This design was run with a modified .lib file in place of the original IHP SG13G2 PDK's. Gate delays, capacitances and power were changed (see the excerpt below), so these are not the results of the original IHP SG13G2. The PDK's .lef, .gds and wire RC files are unchanged.

`src/rtl/irq_sequencer.sv`:
```
// Interrupt/reset entry sequencer: owns the address bus and PC/SP strobes for the
// five-cycle RESET, NMI, IRQ and BRK entry sequences of the 8-bit core.
module irq_sequencer #(
  parameter logic [15:0] NMI_VEC    = 16'hFFFA,
  parameter logic [15:0] RST_VEC    = 16'hFFFC,
  parameter logic [15:0] IRQ_VEC    = 16'hFFFE,
  parameter logic [7:0]  STACK_PAGE = 8'h01
) (
  input  logic        clk,
  input  logic        rst,
  input  logic        rdy,
  input  logic        nmi,
  input  logic        irq,
  input  logic        i_flag,
  input  logic        insn_done,
  input  logic        brk_req,
  input  logic [7:0]  sp,
  output logic        busy,
  output logic [15:0] addr_out,
  output logic        rw,
  output logic [1:0]  push_sel,
  output logic        b_flag,
  output logic        sp_dec,
  output logic        pcl_load,
  output logic        pch_load,
  output logic        set_i,
  output logic [1:0]  cause,
  output logic        done
);

  typedef enum logic [2:0] {
    IDLE     = 3'd0,
    PUSH_PCH = 3'd1,
    PUSH_PCL = 3'd2,
    PUSH_P   = 3'd3,
    VEC_LO   = 3'd4,
    VEC_HI   = 3'd5
  } state_t;

  localparam logic [1:0] C_RESET = 2'b00;
  localparam logic [1:0] C_NMI   = 2'b01;
  localparam logic [1:0] C_IRQ   = 2'b10;
  localparam logic [1:0] C_BRK   = 2'b11;

  state_t      state_q, state_d;
  logic [1:0]  cause_q, cause_d;
  logic [15:0] vec_q, vec_d;
  logic        nmi_pend_q, nmi_pend_d;
  logic        nmi_prev_q, nmi_prev_d;
  logic        nmi_edge;
  logic        nmi_clr;
  logic        stb_en;

  // nmi_prev resets high so an NMI held through reset is not seen as an edge.
  always_ff @(posedge clk or posedge rst) begin
    if (rst) begin
      state_q    <= PUSH_PCH;
      cause_q    <= C_RESET;
      vec_q      <= RST_VEC;
      nmi_pend_q <= 1'b0;
      nmi_prev_q <= 1'b1;
    end else begin
      state_q    <= state_d;
      cause_q    <= cause_d;
      vec_q      <= vec_d;
      nmi_pend_q <= nmi_pend_d;
      nmi_prev_q <= nmi_prev_d;
    end
  end

  always_comb begin
    state_d    = state_q;
    cause_d    = cause_q;
    vec_d      = vec_q;
    nmi_clr    = 1'b0;
    nmi_edge   = nmi & ~nmi_prev_q;
    nmi_prev_d = nmi;
    if (rdy) begin
      case (state_q)
        IDLE: begin
          if (insn_done) begin
            if (nmi_pend_q) begin
              state_d = PUSH_PCH;
              cause_d = C_NMI;
              nmi_clr = 1'b1;
            end else if (brk_req) begin
              state_d = PUSH_PCH;
              cause_d = C_BRK;
            end else if (irq && !i_flag) begin
              state_d = PUSH_PCH;
              cause_d = C_IRQ;
            end
          end
        end
        PUSH_PCH: state_d = PUSH_PCL;
        PUSH_PCL: state_d = PUSH_P;
        PUSH_P: begin
          state_d = VEC_LO;
          // A pending NMI takes over an IRQ/BRK entry before its vector fetch.
          case (cause_q)
            C_RESET: vec_d = RST_VEC;
            C_NMI:   vec_d = NMI_VEC;
            default: begin
              if (nmi_pend_q) begin
                vec_d   = NMI_VEC;
                cause_d = C_NMI;
                nmi_clr = 1'b1;
              end else begin
                vec_d = IRQ_VEC;
              end
            end
          endcase
        end
        VEC_LO:  state_d = VEC_HI;
        VEC_HI:  state_d = IDLE;
        default: state_d = IDLE;
      endcase
    end
    nmi_pend_d = nmi_edge | (nmi_pend_q & ~nmi_clr);
  end

  assign stb_en = rdy & ~rst;

  always_comb begin
    busy     = 1'b1;
    addr_out = {STACK_PAGE, sp};
    rw       = 1'b1;
    push_sel = 2'b00;
    b_flag   = (cause_q == C_BRK);
    sp_dec   = 1'b0;
    pcl_load = 1'b0;
    pch_load = 1'b0;
    set_i    = 1'b0;
    done     = 1'b0;
    case (state_q)
      IDLE: begin
        busy     = 1'b0;
        addr_out = 16'h0000;
      end
      PUSH_PCH, PUSH_PCL, PUSH_P: begin
        sp_dec = stb_en;
        // RESET performs dummy reads on the stack page instead of pushes.
        if (cause_q != C_RESET) begin
          rw = 1'b0;
          case (state_q)
            PUSH_PCH: push_sel = 2'b01;
            PUSH_PCL: push_sel = 2'b10;
            default:  push_sel = 2'b11;
          endcase
        end
      end
      VEC_LO: begin
        addr_out = vec_q;
        pcl_load = stb_en;
        set_i    = stb_en;
      end
      VEC_HI: begin
        addr_out = vec_q + 16'd1;
        pch_load = stb_en;
        done     = stb_en;
      end
      default: begin
        busy     = 1'b0;
        addr_out = 16'h0000;
      end
    endcase
  end

  assign cause = cause_q;

endmodule
```
`config.mk`:
```
export PLATFORM = ihp-sg13g2
export DESIGN_NAME = irq_sequencer
export DESIGN_NICKNAME = d
export VERILOG_FILES = /design/src/rtl/irq_sequencer.sv
export SDC_FILE = /design/constraint.sdc
export NUM_CORES = 1
export LEC_CHECK = 0
export BUFFER_PORTS_ARGS = -buffer_cell sg13g2_buf_4
export CAP_MARGIN = 25
export CORE_AREA = 18 18 81 84
export DETAILED_ROUTE_END_ITERATION = 10
export DIE_AREA = 0 0 99 102
export LIB_FILES = /design/modified/sg13g2_stdcell_typ_1p20V_25C.lib
export PLACE_DENSITY = 0.7
export SYNTH_ARGS = -nofsm -noshare
export SYNTH_HDL_FRONTEND = slang
export SYNTH_SLANG_ARGS = --single-unit
```
`constraint.sdc`:
```
create_clock -name clk -period 1.88 [get_ports clk]
set_input_delay 0.376 -clock clk [delete_from_list [all_inputs] [get_ports clk]]
set_output_delay 0.376 -clock clk [all_outputs]
set_load 0.01 [all_outputs]
```
`ihp-sg13g2_excerpts/config.mk`:
```
# Excerpt of ihp-sg13g2/config.mk
# The design's config.mk overrides what is set with ?=.
export DONT_USE_CELLS += \
sg13g2_lgcp_1 \
sg13g2_sighold \
sg13g2_slgcp_1 \
sg13g2_dfrbp_2
export IO_PLACER_V ?= Metal2
export IO_PLACER_H ?= Metal3
export MIN_ROUTING_LAYER    ?= Metal2
export MAX_ROUTING_LAYER    ?= Metal5
```
`ihp-sg13g2_excerpts/tech.lef`:
```
# Excerpt of ihp-sg13g2/lef/sg13g2_tech.lef
LAYER Metal1
  TYPE ROUTING ;
  DIRECTION HORIZONTAL ;
  PITCH 0.42 ;
  WIDTH 0.16 ;
END Metal1
LAYER Metal2
  TYPE ROUTING ;
  DIRECTION VERTICAL ;
  PITCH 0.48 ;
  WIDTH 0.20 ;
END Metal2
LAYER Metal3
  TYPE ROUTING ;
  DIRECTION HORIZONTAL ;
  PITCH 0.42 ;
  WIDTH 0.20 ;
END Metal3
LAYER Metal4
  TYPE ROUTING ;
  DIRECTION VERTICAL ;
  PITCH 0.48 ;
  WIDTH 0.20 ;
END Metal4
LAYER Metal5
  TYPE ROUTING ;
  DIRECTION HORIZONTAL ;
  PITCH 0.42 ;
  WIDTH 0.20 ;
END Metal5
# Excerpt of ihp-sg13g2/lef/sg13g2_stdcell.lef
SITE CoreSite
  CLASS CORE ;
  SIZE 0.48 BY 3.78 ;
END CoreSite
```
`ihp-sg13g2_excerpts/setRC.tcl`:
```
# Excerpt of ihp-sg13g2/setRC.tcl
# kohm/um and pF/um, for estimates until the routed wires are extracted.
set_layer_rc -layer Metal2 -resistance 2.53519E-03 -capacitance 1.69121E-04
set_layer_rc -layer Metal3 -resistance 1.54329E-03 -capacitance 1.82832E-04
set_layer_rc -layer Metal4 -resistance 6.31424E-04 -capacitance 1.66454E-04
set_layer_rc -layer Metal5 -resistance 6.84051E-04 -capacitance 8.57431E-05
set_wire_rc -signal -resistance 2.07259E-03 -capacitance 1.73072E-04
set_wire_rc -clock -resistance 2.48603E-03 -capacitance 1.44812E-04
```
`ihp-sg13g2_excerpts/modified/cells.lib`:
```
/* modified .lib: these are not the original PDK's values */
/* Excerpt of the modified library that the flow read. It holds, for a selection of cell families,
   the type with the most total area after synthesis (run 1). Some cells of the worst setup path
   after layout (run 1) are included. Delay tables are given for some arcs of that path, cut to the
   rows and columns near its slews and loads. Of an arc's conditions, only those that set its delay
   on the path are kept. Further tables are examples, with their first few index points only.
   Everything else is left out. */
/* /design/modified/sg13g2_stdcell_typ_1p20V_25C.lib (modified) */
library (sg13g2_stdcell_typ_1p20V_25C) {
  delay_model : table_lookup;
  capacitive_load_unit (1,pf);
  leakage_power_unit : "1pW";
  time_unit : "1ns";
  voltage_unit : "1V";
  input_threshold_pct_fall : 50;
  input_threshold_pct_rise : 50;
  nom_voltage : 1.2;
  output_threshold_pct_fall : 50;
  output_threshold_pct_rise : 50;
  slew_lower_threshold_pct_fall : 20;
  slew_lower_threshold_pct_rise : 20;
  slew_upper_threshold_pct_fall : 80;
  slew_upper_threshold_pct_rise : 80;
  power_lut_template (POWER_7x7ds1) {
    variable_1 : input_transition_time;
    variable_2 : total_output_net_capacitance;
  }
  lu_table_template (TIMING_DELAY_7x7ds1) {
    variable_1 : input_net_transition;
    variable_2 : total_output_net_capacitance;
  }
  power_lut_template (passive_POWER_7x1ds1) {
    variable_1 : input_transition_time;
  }
  cell (sg13g2_a21oi_1) {
    area : 9.072;
    cell_leakage_power : 239.257;
    pin (Y) {
      direction : "output";
      function : "!((A1*A2)+B1)";
      max_capacitance : 0.3;
      internal_power () {
        related_pin : "B1";
        rise_power (POWER_7x7ds1) {
          index_1 ("0.0186, 0.0966");
          index_2 ("0.001, 0.0234, 0.039");
          values ( \
            "0.00187406, 0.00224798, 0.00221348", \
            "0.00182439, 0.00204001, 0.00208015" \
          );
        }
      }
    }
    pin (A1) {
      direction : "input";
      capacitance : 0.00337559;
    }
    pin (A2) {
      direction : "input";
      capacitance : 0.00341543;
    }
    pin (B1) {
      direction : "input";
      capacitance : 0.00322368;
    }
  }
  cell (sg13g2_a22oi_1) {
    area : 10.8486;
    pin (Y) {
      direction : "output";
      function : "!((A1*A2)+(B1*B2))";
      max_capacitance : 0.3;
      timing () {
        related_pin : "A2";
        timing_sense : negative_unate;
        timing_type : combinational;
        when : "(A1 * B1)";
        cell_fall (TIMING_DELAY_7x7ds1) {
          index_1 ("0.0186, 0.0966, 0.174, 0.3294");
          index_2 ("0.001, 0.0234");
          values ( \
            "0.046447, 0.137618", \
            "0.0754283, 0.173457", \
            "0.0951448, 0.20481", \
            "0.123319, 0.25666" \
          );
        }
      }
    }
    pin (A1) {
      direction : "input";
      capacitance : 0.00347604;
    }
    pin (A2) {
      direction : "input";
      capacitance : 0.00346717;
    }
    pin (B1) {
      direction : "input";
      capacitance : 0.00340241;
    }
    pin (B2) {
      direction : "input";
      capacitance : 0.00337724;
    }
  }
  cell (sg13g2_and2_1) {
    area : 9.072;
    cell_leakage_power : 345.401;
    pin (X) {
      direction : "output";
      function : "(A*B)";
      max_capacitance : 0.3;
      timing () {
        related_pin : "A";
        timing_sense : positive_unate;
        timing_type : combinational;
        cell_rise (TIMING_DELAY_7x7ds1) {
          index_1 ("0.0186, 0.0966");
          index_2 ("0.001, 0.0234");
          values ( \
            "0.0662975, 0.135082", \
            "0.0984872, 0.168245" \
          );
        }
      }
    }
    pin (A) {
      direction : "input";
      capacitance : 0.00223745;
    }
    pin (B) {
      direction : "input";
      capacitance : 0.00223179;
    }
  }
  cell (sg13g2_buf_1) {
    area : 7.2576;
    cell_leakage_power : 272.483;
    pin (X) {
      direction : "output";
      function : "A";
      max_capacitance : 0.3;
    }
    pin (A) {
      direction : "input";
      capacitance : 0.00194652;
    }
  }
  cell (sg13g2_buf_4) {
    area : 14.5152;
    pin (X) {
      direction : "output";
      function : "A";
      max_capacitance : 1.2;
      timing () {
        related_pin : "A";
        timing_sense : positive_unate;
        timing_type : combinational;
        cell_rise (TIMING_DELAY_7x7ds1) {
          index_1 ("0.0186, 0.0966");
          index_2 ("0.001, 0.0936");
          values ( \
            "0.0602333, 0.124501", \
            "0.0956777, 0.160951" \
          );
        }
      }
    }
    pin (A) {
      direction : "input";
      capacitance : 0.00318385;
    }
  }
  cell (sg13g2_dfrbpq_1) {
    area : 48.9888;
    cell_leakage_power : 1158.87;
    pin (Q) {
      direction : "output";
      function : "IQ";
      max_capacitance : 0.3;
      timing () {
        related_pin : "CLK";
        timing_sense : non_unate;
        timing_type : rising_edge;
        cell_rise (TIMING_DELAY_7x7ds1) {
          index_1 ("0.0186, 0.0966");
          index_2 ("0.001, 0.0234");
          values ( \
            "0.109418, 0.155089", \
            "0.135718, 0.181791" \
          );
        }
      }
    }
    pin (CLK) {
      direction : "input";
      capacitance : 0.00288047;
      internal_power () {
        rise_power (passive_POWER_7x1ds1) {
          index_1 ("0.0186, 0.0966");
          values ( \
            "0.00806416, 0.00778216" \
          );
        }
      }
    }
    pin (D) {
      direction : "input";
      capacitance : 0.0014764;
    }
    pin (RESET_B) {
      direction : "input";
      capacitance : 0.00529013;
    }
    ff (IQ,IQN) {
      clear : "RESET_B'";
      clocked_on : "CLK";
      next_state : "D";
    }
  }
  cell (sg13g2_inv_1) {
    area : 5.4432;
    cell_leakage_power : 91.3546;
    pin (Y) {
      direction : "output";
      function : "!(A)";
      max_capacitance : 0.3;
      timing () {
        related_pin : "A";
        timing_sense : negative_unate;
        timing_type : combinational;
        cell_rise (TIMING_DELAY_7x7ds1) {
          index_1 ("0.0186, 0.0966");
          index_2 ("0.001, 0.0234, 0.039, 0.0648");
          values ( \
            "0.0205647, 0.0848969, 0.128137, 0.199515", \
            "0.0398334, 0.127379, 0.172342, 0.243951" \
          );
        }
      }
    }
    pin (A) {
      direction : "input";
      capacitance : 0.00306817;
    }
  }
  cell (sg13g2_nand2_1) {
    area : 7.2576;
    cell_leakage_power : 199.864;
    pin (Y) {
      direction : "output";
      function : "!(A*B)";
      max_capacitance : 0.3;
      timing () {
        related_pin : "B";
        timing_sense : negative_unate;
        timing_type : combinational;
        cell_fall (TIMING_DELAY_7x7ds1) {
          index_1 ("0.0966, 0.174");
          index_2 ("0.001, 0.0234, 0.039");
          values ( \
            "0.0393983, 0.10894, 0.151488", \
            "0.048821, 0.129597, 0.174241" \
          );
        }
      }
    }
    pin (A) {
      direction : "input";
      capacitance : 0.0026262;
    }
    pin (B) {
      direction : "input";
      capacitance : 0.00271009;
    }
  }
  cell (sg13g2_nor2_1) {
    area : 7.2576;
    cell_leakage_power : 194.87;
    pin (Y) {
      direction : "output";
      function : "!(A+B)";
      max_capacitance : 0.3;
      timing () {
        related_pin : "A";
        timing_sense : negative_unate;
        timing_type : combinational;
        cell_rise (TIMING_DELAY_7x7ds1) {
          index_1 ("0.0186, 0.0966");
          index_2 ("0.001, 0.0234, 0.039");
          values ( \
            "0.0302025, 0.1245, 0.189141", \
            "0.0472396, 0.146909, 0.211767" \
          );
        }
      }
      internal_power () {
        related_pin : "B";
        rise_power (POWER_7x7ds1) {
          index_1 ("0.0186, 0.0966, 0.174");
          index_2 ("0.001, 0.0234");
          values ( \
            "0.0019538, 0.00231924", \
            "0.00188083, 0.00209769", \
            "0.00201561, 0.00207834" \
          );
        }
      }
    }
    pin (A) {
      direction : "input";
      capacitance : 0.00243254;
    }
    pin (B) {
      direction : "input";
      capacitance : 0.00233525;
    }
  }
  cell (sg13g2_o21ai_1) {
    area : 9.072;
    cell_leakage_power : 203.89;
    pin (Y) {
      direction : "output";
      function : "!((A1+A2)*B1)";
      max_capacitance : 0.3;
      timing () {
        related_pin : "A1";
        timing_sense : negative_unate;
        timing_type : combinational;
        cell_rise (TIMING_DELAY_7x7ds1) {
          index_1 ("0.0186, 0.0966, 0.174");
          index_2 ("0.001, 0.0234");
          values ( \
            "0.0447838, 0.14983", \
            "0.0638834, 0.171541", \
            "0.0763023, 0.190123" \
          );
        }
      }
    }
    pin (A1) {
      direction : "input";
      capacitance : 0.00306811;
    }
    pin (A2) {
      direction : "input";
      capacitance : 0.00303995;
    }
    pin (B1) {
      direction : "input";
      capacitance : 0.00292076;
    }
  }
  cell (sg13g2_or3_1) {
    area : 12.7008;
    cell_leakage_power : 264.573;
    pin (X) {
      direction : "output";
      function : "(A+B+C)";
      max_capacitance : 0.3;
      timing () {
        related_pin : "A";
        timing_sense : positive_unate;
        timing_type : combinational;
        cell_rise (TIMING_DELAY_7x7ds1) {
          index_1 ("0.0186, 0.0966, 0.174");
          index_2 ("0.001, 0.0234");
          values ( \
            "0.0451895, 0.0925379", \
            "0.0738094, 0.121434", \
            "0.0932673, 0.141656" \
          );
        }
      }
    }
    pin (A) {
      direction : "input";
      capacitance : 0.00290554;
    }
    pin (B) {
      direction : "input";
      capacitance : 0.00283095;
    }
    pin (C) {
      direction : "input";
      capacitance : 0.00269145;
    }
  }
}
```
The following results are with the modified .lib, not the original.
# == Word level (Yosys, flattened, before mapping) ==
# Index checks and enable logic that the tools add are counted.
# classes
n_addsub,1
mul,0
div,0
magnitude_cmp,0
n_eq_ne,11
shift,0
n_mux,29
bitwise_logic,7
n_reduce_logical,12
# op_table
op,count
$pmux 16 s3,1
$add 16x1->16 const B,1
$mux 2,8
$mux 3,5
$pmux 3 s5,1
$mux 1,10
$pmux 2 s2,2
$eq 3x2->1 const B,2
$eq 3x3->1 const B,2
$ne 2x2->1 const B,3
$pmux 3 s2,1
$reduce_and 6->1,1
$reduce_or 5->1,1
$ne 4x4->1 const B,1
$reduce_bool 2->1,2
$and 1x1->1,3
$eq 3x1->1 const B,1
$logic_not 3->1,1
$not 1->1,3
$reduce_and 3->1,1
$reduce_or 3->1,1
$eq 2x1->1 const B,1
$eq 2x2->1 const B,1
$logic_not 2->1,1
other kinds (6),6
# totals
regBits,23
latchBits,0
mem_bits_rw,0
rom_bits,0
in_bits,16
output_inout_bits,28
mem_count,0

# == Depth between registers and ports, before layout ==
# Gate-level depths: netlist (run 1).
# logic_depth
word_depth,8
depth_mapped,6
depth_no_buf,5

# == Least setup slack after synthesis (run 1) ==
# Ideal clock, no wire load.
# synth_timing
path_kind,input-to-output
start,input port rdy
end,output port pch_load
arrival_ns,0.710
slack_ns,0.794
cell_stages,3
n_path_buf,1
path_cell_list,inv_1 > nor4_1 > buf_1
# synth_between
elab_chain_len,2
# synth_lines
element,line,text
"start, declared",11,"input logic rdy,"
$and 1x1->1,122,assign stb_en = rdy & ~rst;
$mux 1,n/a,
"end, declared",25,"output logic pch_load,"
# No other way between the ends.

# == Final worst setup path (run 1) ==
# layout_timing
start,register state_q[2]
end,output port addr_out[1]
# layout_between
elab_chain_len,3
elab_cells_between_ends,7
# layout_lines
element,line,text
"start, declared",45,"state_t state_q, state_d;"
"start signal, assigned",63,state_q <= state_d;
$eq 3x2->1 / $eq 3x1->1 (equally long branches),135,case (state_q)
$reduce_or 3->1,135,
$pmux 16 s3 (*),135,
"end, declared",19,"output logic [15:0] addr_out,"
# Every way passes the cells marked *; elsewhere a longest branch is shown, timed or not.

# == The excerpt's cells in the synthesized netlist (run 1) ==
# synth_cell_usage
cell_type,count,total_area_um2
dfrbpq_1,9,440.9
a21oi_1,11,99.8
nor2_1,13,94.3
buf_1,11,79.8
o21ai_1,7,63.5
inv_1,7,38.1
and2_1,4,36.3
a22oi_1,3,32.5
nand2_1,4,29.0
buf_4,1,14.5
or3_1,1,12.7
other types (16),28,370.1
total,99,1311.7

# == Cell delays on the worst setup path of the routed design (run 1) ==
# Extracted parasitics: loads include the wires, and delays are computed at the effective capacitance, not at the whole load.
# layout_path_start
path_kind,reg-to-output
launch_clock_arrival_ns,0.1386
# layout_path_arcs
cell_type,pins,edge_in_out,wire_delay_in_ns,input_slew_ns,output_load_pF,cell_delay_ns
dfrbpq_1,CLK->Q,rise->rise,0.0000,0.0512,0.0181,0.1552
buf_1,A->X,rise->rise,0.0002,0.0569,0.0342,0.1375
nand2_1,B->Y,rise->fall,0.0002,0.1234,0.0206,0.1067
inv_1,A->Y,fall->rise,0.0002,0.0897,0.0333,0.1518
a22oi_1,A2->Y,rise->fall,0.0001,0.1440,0.0043,0.1031
inv_1,A->Y,fall->rise,0.0000,0.0616,0.0041,0.0420
buf_4,A->X,rise->rise,0.0000,0.0327,0.0136,0.0754
# layout_capture
arrival_ns,0.9114
required_ns,1.5040
slack_ns,0.5926

The following results are with the modified .lib, not the original.
==> run summary, run 1 <==
## Clocking
• clock insertion delay at the later pin of the skew report: 0.14 ns
• cells resized by post-CTS repair: 0
• number of levels the H-tree was split into: 1
• hold-fix buffer count after cts: 0
• library cell used as clock root buffer: sg13g2_buf_2
• post-CTS setup buffer count: 0
• CTS buffer count: 3
• CTS tree: built
• CTS Sinks: 9
• maximum buffer depth of the clock tree: 2
• clock transition at the register clock pins on the worst setup and hold paths after CTS: 0.05 ns

## STA
• final setup TNS: 0 ns
• Final Hold Viols: 0
• PnR worst setup slack: 0.5926 ns
• worst slew margin relative to its limit: 0.9318
• clock skew: 0.006142 ns
• Max Fclk: 776.8 MHz
• share of the cycle needed by the critical path after routing: 0.6848
• Worst Max-Slew Pin Slew: 0.1711 ns
• number of max-fanout violations in the final report: 0
• final setup violating endpoints: 0
• RSZ-0062 raised after global routing: false
• crit path time final: 1.287 ns
• Max Slew Vio Count: 0

## Synth
• cell area after synthesis: 1312 um^2
• unique cell type count in the Yosys netlist: 27
• number of cells produced by synthesis: 99
• Yosys warnings: 1
• cell taking the most area after synthesis: sg13g2_dfrbpq_1
• post-synthesis sequential area ratio: 0.3361
• average cell area after synthesis: 13.25 um^2
• Commonest cells post-synth: 13 x sg13g2_nor2_1, 11 x sg13g2_a21oi_1, 11 x sg13g2_buf_1
• main area contributors after synthesis: sg13g2_dfrbpq_1 34%, sg13g2_a21oi_1 7.6%, sg13g2_nor2_1 7.2%, sg13g2_buf_1 6.1%, sg13g2_o21ai_1 4.8%
• nets in the synthesized netlist: 115
• leading cell type by number of instances after synthesis: sg13g2_nor2_1
• flops & latches, synth: 9
• main flop type after synthesis: sg13g2_dfrbpq_1
• proportion of netlist area held by the largest area contributor: 0.3361

## Worst setup path
• CP most frequent cell: sg13g2_inv_1
• Setup CP Type: reg -> out
• Worst setup startpoint: state_q[2]
• CP Data Arrival Time: 0.91 ns
• slowest cell on the critical path: sg13g2_dfrbpq_1
• delay contributed by the slowest stage of the critical path: 0.16 ns
• launching point of the worst reg2reg path: state_q[1]
• Buf+Inv Stages, Crit Path: 4
• critical path required time: 1.50 ns
• crit path cell chain: buf_1 -> nand2_1 -> inv_1 -> a22oi_1 -> inv_1 -> buf_4
• Worst setup EP type: output port
• CP startpoint kind: flip-flop
• Max FO, Critical Path: 8
• critical path's top delay family: buffers and inverters

## Floorplanning
• area of the placeable core: 4010 um^2
• die area: 10100 um^2
• chip height: 102 um
• horizontal die dimension: 99 um
• I/O pin count: 44
• row count: 17
• Taps Inserted: 0
• initial core utilization: 0.3271

## Global route
• pin count of the biggest net entering global routing: 9
• GR Overflow Total: 0
• GRT Total Usage: 0.04985
• vias in the first global route: 777
• initial antenna violation count: 0
• first-pass GRT wire length: 5.436 mm

## Routing
• post-detailed-routing wire length: 3.356 mm
• detailed-route via count: 740
• vias per cell: 5.401
• Detailed Routing Iterations Pass 1: 4
• DR iter-0 viols: 40
• detail-routed net length per standard cell: 24.50 um
• remaining design rule violation count: 0
• Post-DRT Antenna Nets: 0

## Final layout
• number of standard cells in the final layout excluding fillers: 137
• fin nets: 154
• share of post-route cells with drive strength above 1: 0.3796
• area grow syn2layout: 40.39%
• count of antenna diodes in the layout: 0

## Power and ir drop
• power density over cell area: 581.6 nW/um^2
• Final Total Pwr: 1.071 mW
• static power due to leakage: 257.8 nW
• VDD IR-drop max: 0.003477 V

## Place
• setup slack at placement: 0.7221 ns
• HPWL after DPL: 2.868 mm
• # placed instances: 133
• RePlAce Congestion: 0.5439
• number of input and output port buffers inserted: 43

## Hold path
• class of the most critical hold timing path: reg -> reg
• beginning of the worst hold path: nmi_prev_q

## Outcome
• result of the run: completed

## Run
• Max Cap Viol: 0

[cells in the final DEF, fill, tap and decap left out, types with 2 or more instances in the layout]
master	n
sg13g2_buf_1	5
sg13g2_a21o_1	2
sg13g2_o21ai_1	7
sg13g2_nor2b_1	2
sg13g2_dfrbpq_1	9
sg13g2_nor3_1	6
sg13g2_buf_2	3
sg13g2_nand2_1	4
sg13g2_inv_8	2
sg13g2_inv_1	8
sg13g2_a22oi_1	3
sg13g2_nand2b_1	2
sg13g2_nor4_1	3
sg13g2_nor2_1	13
sg13g2_a221oi_1	2
sg13g2_a21oi_1	11
sg13g2_and2_1	4
sg13g2_buf_4	43
[tightest hold or removal path, cell delays in order (launching register included)]
cell,delay [ns]
sg13g2_dfrbpq_1,0.12
sg13g2_inv_1,0.03
sg13g2_o21ai_1,0.03
[kinds of logic after synthesis]
family	after synthesis	share of synthesized area
compound gates	25	0.1908
buf+inv	23	0.1812
flops	9	0.3361
simple gates	42	0.2919
[per-layer routing]
metal,track usage,vias to the layer above,wire length [um]
Metal4,0,0,6
Metal3,0.07544,4,1546
Metal1,-,408,-
Metal5,0,-,0
Metal2,0.1293,328,1802
[path summary, 6_finish.rpt]
check	end	slack, ns	cells past startpoint
setup / recovery	addr_out[1]	0.59	6
hold / removal	nmi_pend_q	0.20	2
setup reg to reg	cause[0]	1.11	4
hold reg to reg	nmi_pend_q	0.20	2
max in group asynchronous	nmi_prev_q	1.21	3
min in group asynchronous	state_q[0]	0.49	2
[registers in the layout (all words and copies together), names as in the netlist]
register,flops
nmi_pend_q,1
state_q,3
cause,2
vec_q,2
nmi_prev_q,1
[where the power goes]
group          total [mW]  switching, mW  internal [mW]
clock              0.0750         0.0441         0.0307
sequential          0.321         0.0622          0.259
combinational       0.675          0.337          0.338
[stage by stage]
| step | instance area (um^2) | hold WS, ns | utilization |
|---|---|---|---|
| global placement | 1809 | 0.1925 | 0.4511 |
| global route | 1842 | 0.2114 | 0.4593 |
| CTS | 1842 | 0.2024 | 0.4593 |
| finish | 1842 | 0.1992 | 0.4593 |
| detailed placement | 1809 | 0.1934 | 0.4511 |
| floorplan | 1312 | 0.1847 | - |
[area by class of cell]
class	instances	area [um^2]
fill	245	2168
timing repair buffer	48	660.4
multi-input combinational	67	633.2
sequential	9	440.9
inverter	9	74.39
clock buffer	3	27.22
clock inverter	1	5.443
No activity file was read; power rests on OpenSTA's default activity.
==> run 2: changes to the inputs <==
ABC_AREA = 1   (was not set)
clock period = 1.14 ns   (was 1.88 ns; I/O delays follow)
The following results are with the modified .lib, not the original.
==> run 2 against run 1 <==
Against the previous run: wire length down 4.6%; sequential power is 61% higher; utilization down 0.86 points; die area unchanged; synthesized cell count shrank 2.0%; global-route usage is 0.34 points lower; power rose by 58%; combinational power grew 56%; count of clock-buffer cells in the layout did not move; cell area decreased by 1.9%; cell count up 2.2%; non-clock buffer count is 2 higher; critical path type unchanged; largest power group unchanged.
==> run summary, run 2 <==
## Floorplanning
• initial core utilization: 0.3077
• area of the placeable core: 4010 um^2
• die area: 10100 um^2
• I/O pin count: 44
• Taps Inserted: 0
• horizontal die dimension: 99 um
• row count: 17
• chip height: 102 um

## Worst setup path
• CP Data Arrival Time: 0.79 ns
• critical path required time: 0.91 ns
• launching point of the worst reg2reg path: state_q[0]
• Setup CP Type: reg -> out
• CP startpoint kind: flip-flop
• Worst setup startpoint: state_q[2]
• Max FO, Critical Path: 8
• length in cells of the worst reg-to-reg path: 6
• Worst setup EP type: output port

## Hold path
• WHS Path Cells: 2
• class of the most critical hold timing path: reg -> reg
• beginning of the worst hold path: nmi_prev_q

## Synth
• flops & latches, synth: 9
• unique cell type count in the Yosys netlist: 20
• number of cells produced by synthesis: 97
• main area contributors after synthesis: sg13g2_dfrbpq_1 36%, sg13g2_nand2_1 12%, sg13g2_o21ai_1 8.8%, sg13g2_buf_1 5.3%, sg13g2_a21o_1 5.1%
• nets in the synthesized netlist: 113
• cell area after synthesis: 1234 um^2
• average cell area after synthesis: 12.72 um^2
• leading cell type by number of instances after synthesis: sg13g2_nand2_1
• proportion of netlist area held by the largest area contributor: 0.3574
• main flop type after synthesis: sg13g2_dfrbpq_1
• Yosys warnings: 1
• cell taking the most area after synthesis: sg13g2_dfrbpq_1
• Commonest cells post-synth: 21 x sg13g2_nand2_1, 12 x sg13g2_o21ai_1, 9 x sg13g2_buf_1, 9 x sg13g2_dfrbpq_1, 9 x sg13g2_inv_1
• post-synthesis sequential area ratio: 0.3574

## STA
• crit path time final: 1.021 ns
• worst slew margin relative to its limit: 0.9401
• RSZ-0062 raised after global routing: false
• clock skew: 0.007165 ns
• final setup TNS: 0 ns
• Max Fclk: 979.0 MHz
• Max Slew Vio Count: 0
• PnR worst setup slack: 0.1186 ns
• Worst Max-Slew Pin Slew: 0.1503 ns
• share of the cycle needed by the critical path after routing: 0.8960
• number of max-fanout violations in the final report: 0
• final setup violating endpoints: 0
• Final Hold Viols: 0

## Clocking
• clock transition at the register clock pins on the worst setup and hold paths after CTS: 0.04 ns
• CTS Sinks: 9
• CTS buffer count: 3
• clock insertion delay at the later pin of the skew report: 0.14 ns
• hold-fix buffer count after cts: 0
• post-CTS setup buffer count: 0
• number of levels the H-tree was split into: 1
• maximum buffer depth of the clock tree: 2
• CTS tree: built
• library cell used as clock root buffer: sg13g2_buf_2
• cells resized by post-CTS repair: 0

## Routing
• DR iter-0 viols: 62
• detailed-route via count: 726
• Detailed Routing Iterations Pass 1: 4
• vias per cell: 5.186
• post-detailed-routing wire length: 3.203 mm
• remaining design rule violation count: 0
• Post-DRT Antenna Nets: 0
• detail-routed net length per standard cell: 22.88 um

## Place
• number of input and output port buffers inserted: 43
• setup slack at placement: 0.2447 ns
• RePlAce Congestion: 0.5359
• HPWL after DPL: 2.769 mm
• # placed instances: 133

## Power and ir drop
• static power due to leakage: 251.5 nW
• VDD IR-drop max: 0.004825 V
• power density over cell area: 937.6 nW/um^2

## Global route
• vias in the first global route: 756
• first-pass GRT wire length: 5.061 mm
• pin count of the biggest net entering global routing: 9
• GR Overflow Total: 0
• GRT Total Usage: 0.04641
• initial antenna violation count: 0

## Final layout
• area grow syn2layout: 46.47%
• fin nets: 157
• count of antenna diodes in the layout: 0
• max FFs per register: 3
• commonest cells after routing, fill and taps aside: 43 x sg13g2_buf_4, 21 x sg13g2_nand2_1, 12 x sg13g2_o21ai_1, 10 x sg13g2_inv_1, 9 x sg13g2_dfrbpq_1
• count of filler cells inserted in the layout: 270
• share of post-route cells with drive strength above 1: 0.4000
• register bank with the most flops: state_q
• most common library cell in the layout ignoring fill and taps: sg13g2_buf_4
• number of standard cells in the final layout excluding fillers: 140

## Outcome
• result of the run: completed

## Run
• Max Cap Viol: 0

-- run 2: worst paths after layout --
path | endpoint | slack [ns]
max | pch_load | 0.12
min | nmi_pend_q | 0.19
max reg2reg | state_q[0] | 0.47
min reg2reg | nmi_pend_q | 0.19
max in group asynchronous | nmi_prev_q | 0.61
min in group asynchronous | cause[1] | 0.35
-- run 2: kinds of logic after synthesis --
group	Yosys count	synth area share
simple gates	47	0.3250
flops	9	0.3574
buf+inv	23	0.1662
compound gates	18	0.1515
-- run 2: layout make-up --
type	count	area (um^2)	share of cell area
clock inverters	1	5.443	0.003012
flip-flops and latches	9	440.9	0.2440
multi-input cells	65	587.9	0.3253
inverters	12	70.76	0.03916
clock buffers	3	27.22	0.01506
repair buffers	50	675.0	0.3735
-- run 2: critical path: stages (launching register included) --
cell and delay [ns]:
sg13g2_dfrbpq_1 0.17, sg13g2_inv_2 0.05, sg13g2_nor2_2 0.11, sg13g2_inv_2 0.07, sg13g2_nor4_1 0.13, sg13g2_buf_4 0.12
-- run 2: metal layers --
metal	vias up	GRT usage	wire length, um
Metal2	322	0.1072	1469
Metal3	11	0.08064	1689
Metal5	-	0	0
Metal1	393	-	-
Metal4	0	0	44
-- run 2: where the power goes --
part	internal, mW	total (mW)	switching (mW)
sequential	0.440	0.516	0.0761
clock	0.0506	0.126	0.0750
combinational	0.536	1.05	0.517
-- run 2: per-stage QoR --
stage               total power [mW]  hold slack, ns    util  cell area [um^2]
finish                         1.694          0.1895  0.4507              1807
global route                   1.840          0.1934  0.4507              1807
CTS                            1.687          0.1927  0.4452              1785
detailed placement             1.557          0.1848  0.4371              1753
global placement               1.541          0.1762  0.4371              1753
floorplan                      1.121          0.1727       -              1234
==> run 3: changes to the inputs <==
clock period = 0.8 ns   (was 1.14 ns; I/O delays follow)
The following results are with the modified .lib, not the original.
==> run 3 against run 2 <==
Against the previous run: the run now ends with negative setup slack unresolved; cell count increased by 8.6%; sequential cell count unchanged; count of clock-buffer cells in the layout unchanged; register-to-register slack got worse by 0.33 ns; global-route usage increased by 0.15 points; sequential share of layout area decreased by 2.8 points; combinational power increased by 84%; sequential power increased by 45%; die area unchanged; largest power group unchanged.
==> run summary, run 3 (same netlist as run 2, synthesis figures left out) <==
## Worst setup path
• worst reg2reg path endpoint: state_q[1]
• Buf+Inv Stages, Crit Path: 4
• length in cells of the worst reg-to-reg path: 8
• CP most frequent cell: sg13g2_buf_8
• CP Data Arrival Time: 0.66 ns
• Max FO, Critical Path: 4
• Worst setup EP type: output port
• slowest cell on the critical path: sg13g2_dfrbpq_2
• CP startpoint kind: flip-flop
• launching point of the worst reg2reg path: state_q[1]
• register-to-register setup slack: 0.14 ns
• Setup CP Type: reg -> out
• critical path's top delay family: buffers and inverters
• crit path cell chain: buf_8 -> nor2_2 -> inv_2 -> buf_8 -> o21ai_1 -> buf_4
• critical path required time: 0.64 ns
• delay contributed by the slowest stage of the critical path: 0.14 ns

## Global route
• GR Overflow Total: 0
• pin count of the biggest net entering global routing: 8
• first-pass GRT wire length: 5.248 mm
• vias in the first global route: 786
• GRT Total Usage: 0.04787
• initial antenna violation count: 0

## Routing
• Post-DRT Antenna Nets: 0
• post-detailed-routing wire length: 3.308 mm
• remaining design rule violation count: 0
• detailed-route via count: 742
• DR iter-0 viols: 46
• Detailed Routing Iterations Pass 1: 4
• vias per cell: 4.882
• detail-routed net length per standard cell: 21.76 um

## Final layout
• number of standard cells in the final layout excluding fillers: 152
• fin nets: 169
• register bank with the most flops: state_q
• commonest cells after routing, fill and taps aside: 37 x sg13g2_buf_4, 19 x sg13g2_nand2_1, 12 x sg13g2_o21ai_1, 12 x sg13g2_buf_1, 10 x sg13g2_buf_8
• most common library cell in the layout ignoring fill and taps: sg13g2_buf_4
• count of antenna diodes in the layout: 0
• max FFs per register: 3
• area grow syn2layout: 67.79%
• share of post-route cells with drive strength above 1: 0.4868

## Hold path
• terminating pin of the worst hold path: nmi_prev_q
• WHS Path Cells: 2
• class of the most critical hold timing path: in -> reg
• beginning of the worst hold path: nmi

## Place
• number of input and output port buffers inserted: 43
• HPWL after DPL: 2.805 mm
• RePlAce Congestion: 0.5455
• # placed instances: 138

## STA
• Final Hold Viols: 0
• final setup violating endpoints: 13
• share of the cycle needed by the critical path after routing: 1.029
• worst slew margin relative to its limit: 0.9488
• RSZ-0062 raised after global routing: true
• Worst Max-Slew Pin Slew: 0.1283 ns
• number of max-fanout violations in the final report: 0
• final setup TNS: -0.2072 ns
• PnR worst setup slack: -0.02324 ns
• Max Slew Vio Count: 0
• crit path time final: 0.8232 ns
• Max Fclk: 1215 MHz
• clock skew: 0.0001563 ns

## Clocking
• CTS Sinks: 9
• CTS tree: built
• clock transition at the register clock pins on the worst setup and hold paths after CTS: 0.04 ns
• CTS buffer count: 3
• clock insertion delay at the later pin of the skew report: 0.13 ns
• library cell used as clock root buffer: sg13g2_buf_2
• hold-fix buffer count after cts: 0
• number of levels the H-tree was split into: 1
• maximum buffer depth of the clock tree: 2

## Power and ir drop
• Final Total Pwr: 2.846 mW
• static power due to leakage: 247.5 nW
• VDD IR-drop max: 0.01377 V
• power density over cell area: 1375 nW/um^2

## Floorplanning
• chip height: 102 um
• area of the placeable core: 4010 um^2
• I/O pin count: 44
• initial core utilization: 0.3077
• die area: 10100 um^2
• row count: 17
• horizontal die dimension: 99 um
• Taps Inserted: 0

## Outcome
• violations in the final reports: negative setup slack
• result of the run: finished, violations left

## Run
• Max Cap Viol: 0

## run 3: cell types whose count changed in the layout (fill, tap and decap cells not counted), sizes merged
cell / delta
buf: +12
## run 3: what timing repair did
item | in CTS | in global routing
endpoints found under the setup margin | 19 | 24
pin swaps | 5 | 7
cloned | 0 | 0
gates resized for setup | 12 | 14
setup buffers | 13 | 2
## run 3: per-stage QoR
step | util | hold slack [ns] | instance area, um^2 | worst slack (ns)
global placement | 0.4493 | 0.1762 | 1802 | 0.07347
floorplan | - | 0.1727 | 1245 | 0.05908
detailed placement | 0.4493 | 0.1784 | 1802 | 0.04181
global route | 0.5163 | 0.1175 | 2070 | -0.07385
finish | 0.5163 | 0.1277 | 2070 | -0.02324
CTS | 0.4959 | 0.1255 | 1989 | -0.03065
## run 3: routing by layer
metal   GRT usage  wire [um]
Metal5          0          0
Metal4          0         13
Metal3    0.07990       1637
Metal2     0.1147       1658
## run 3: worst max path at each step
stage / from / to / slack, ns / depth (start not counted)
final: state_q[1] / addr_out[2] / -0.02 / 6
after global placement: state_q[2] / addr_out[6] / 0.07 / 5
after global routing: state_q[1] / done / -0.07 / 5
after floorplan: state_q[2] / pch_load / 0.06 / 5
after detailed placement: state_q[2] / addr_out[3] / 0.04 / 5
after CTS: state_q[1] / addr_out[3] / -0.03 / 5
## run 3: report_power, final
group	internal, mW	switching, mW	total [mW]
registers	0.637	0.109	0.746
clock network	0.0718	0.0945	0.166
logic	1.11	0.825	1.93
total	1.82	1.03	2.85
## run 3: cell type report
cell class | instances | area [um^2]
fill | 238 | 1940
timing repair buffer | 62 | 887.2
inverter | 12 | 72.58
multi-input combinational | 65 | 631.4
clock buffer | 3 | 27.22
clock inverter | 1 | 5.443
sequential | 9 | 446.3
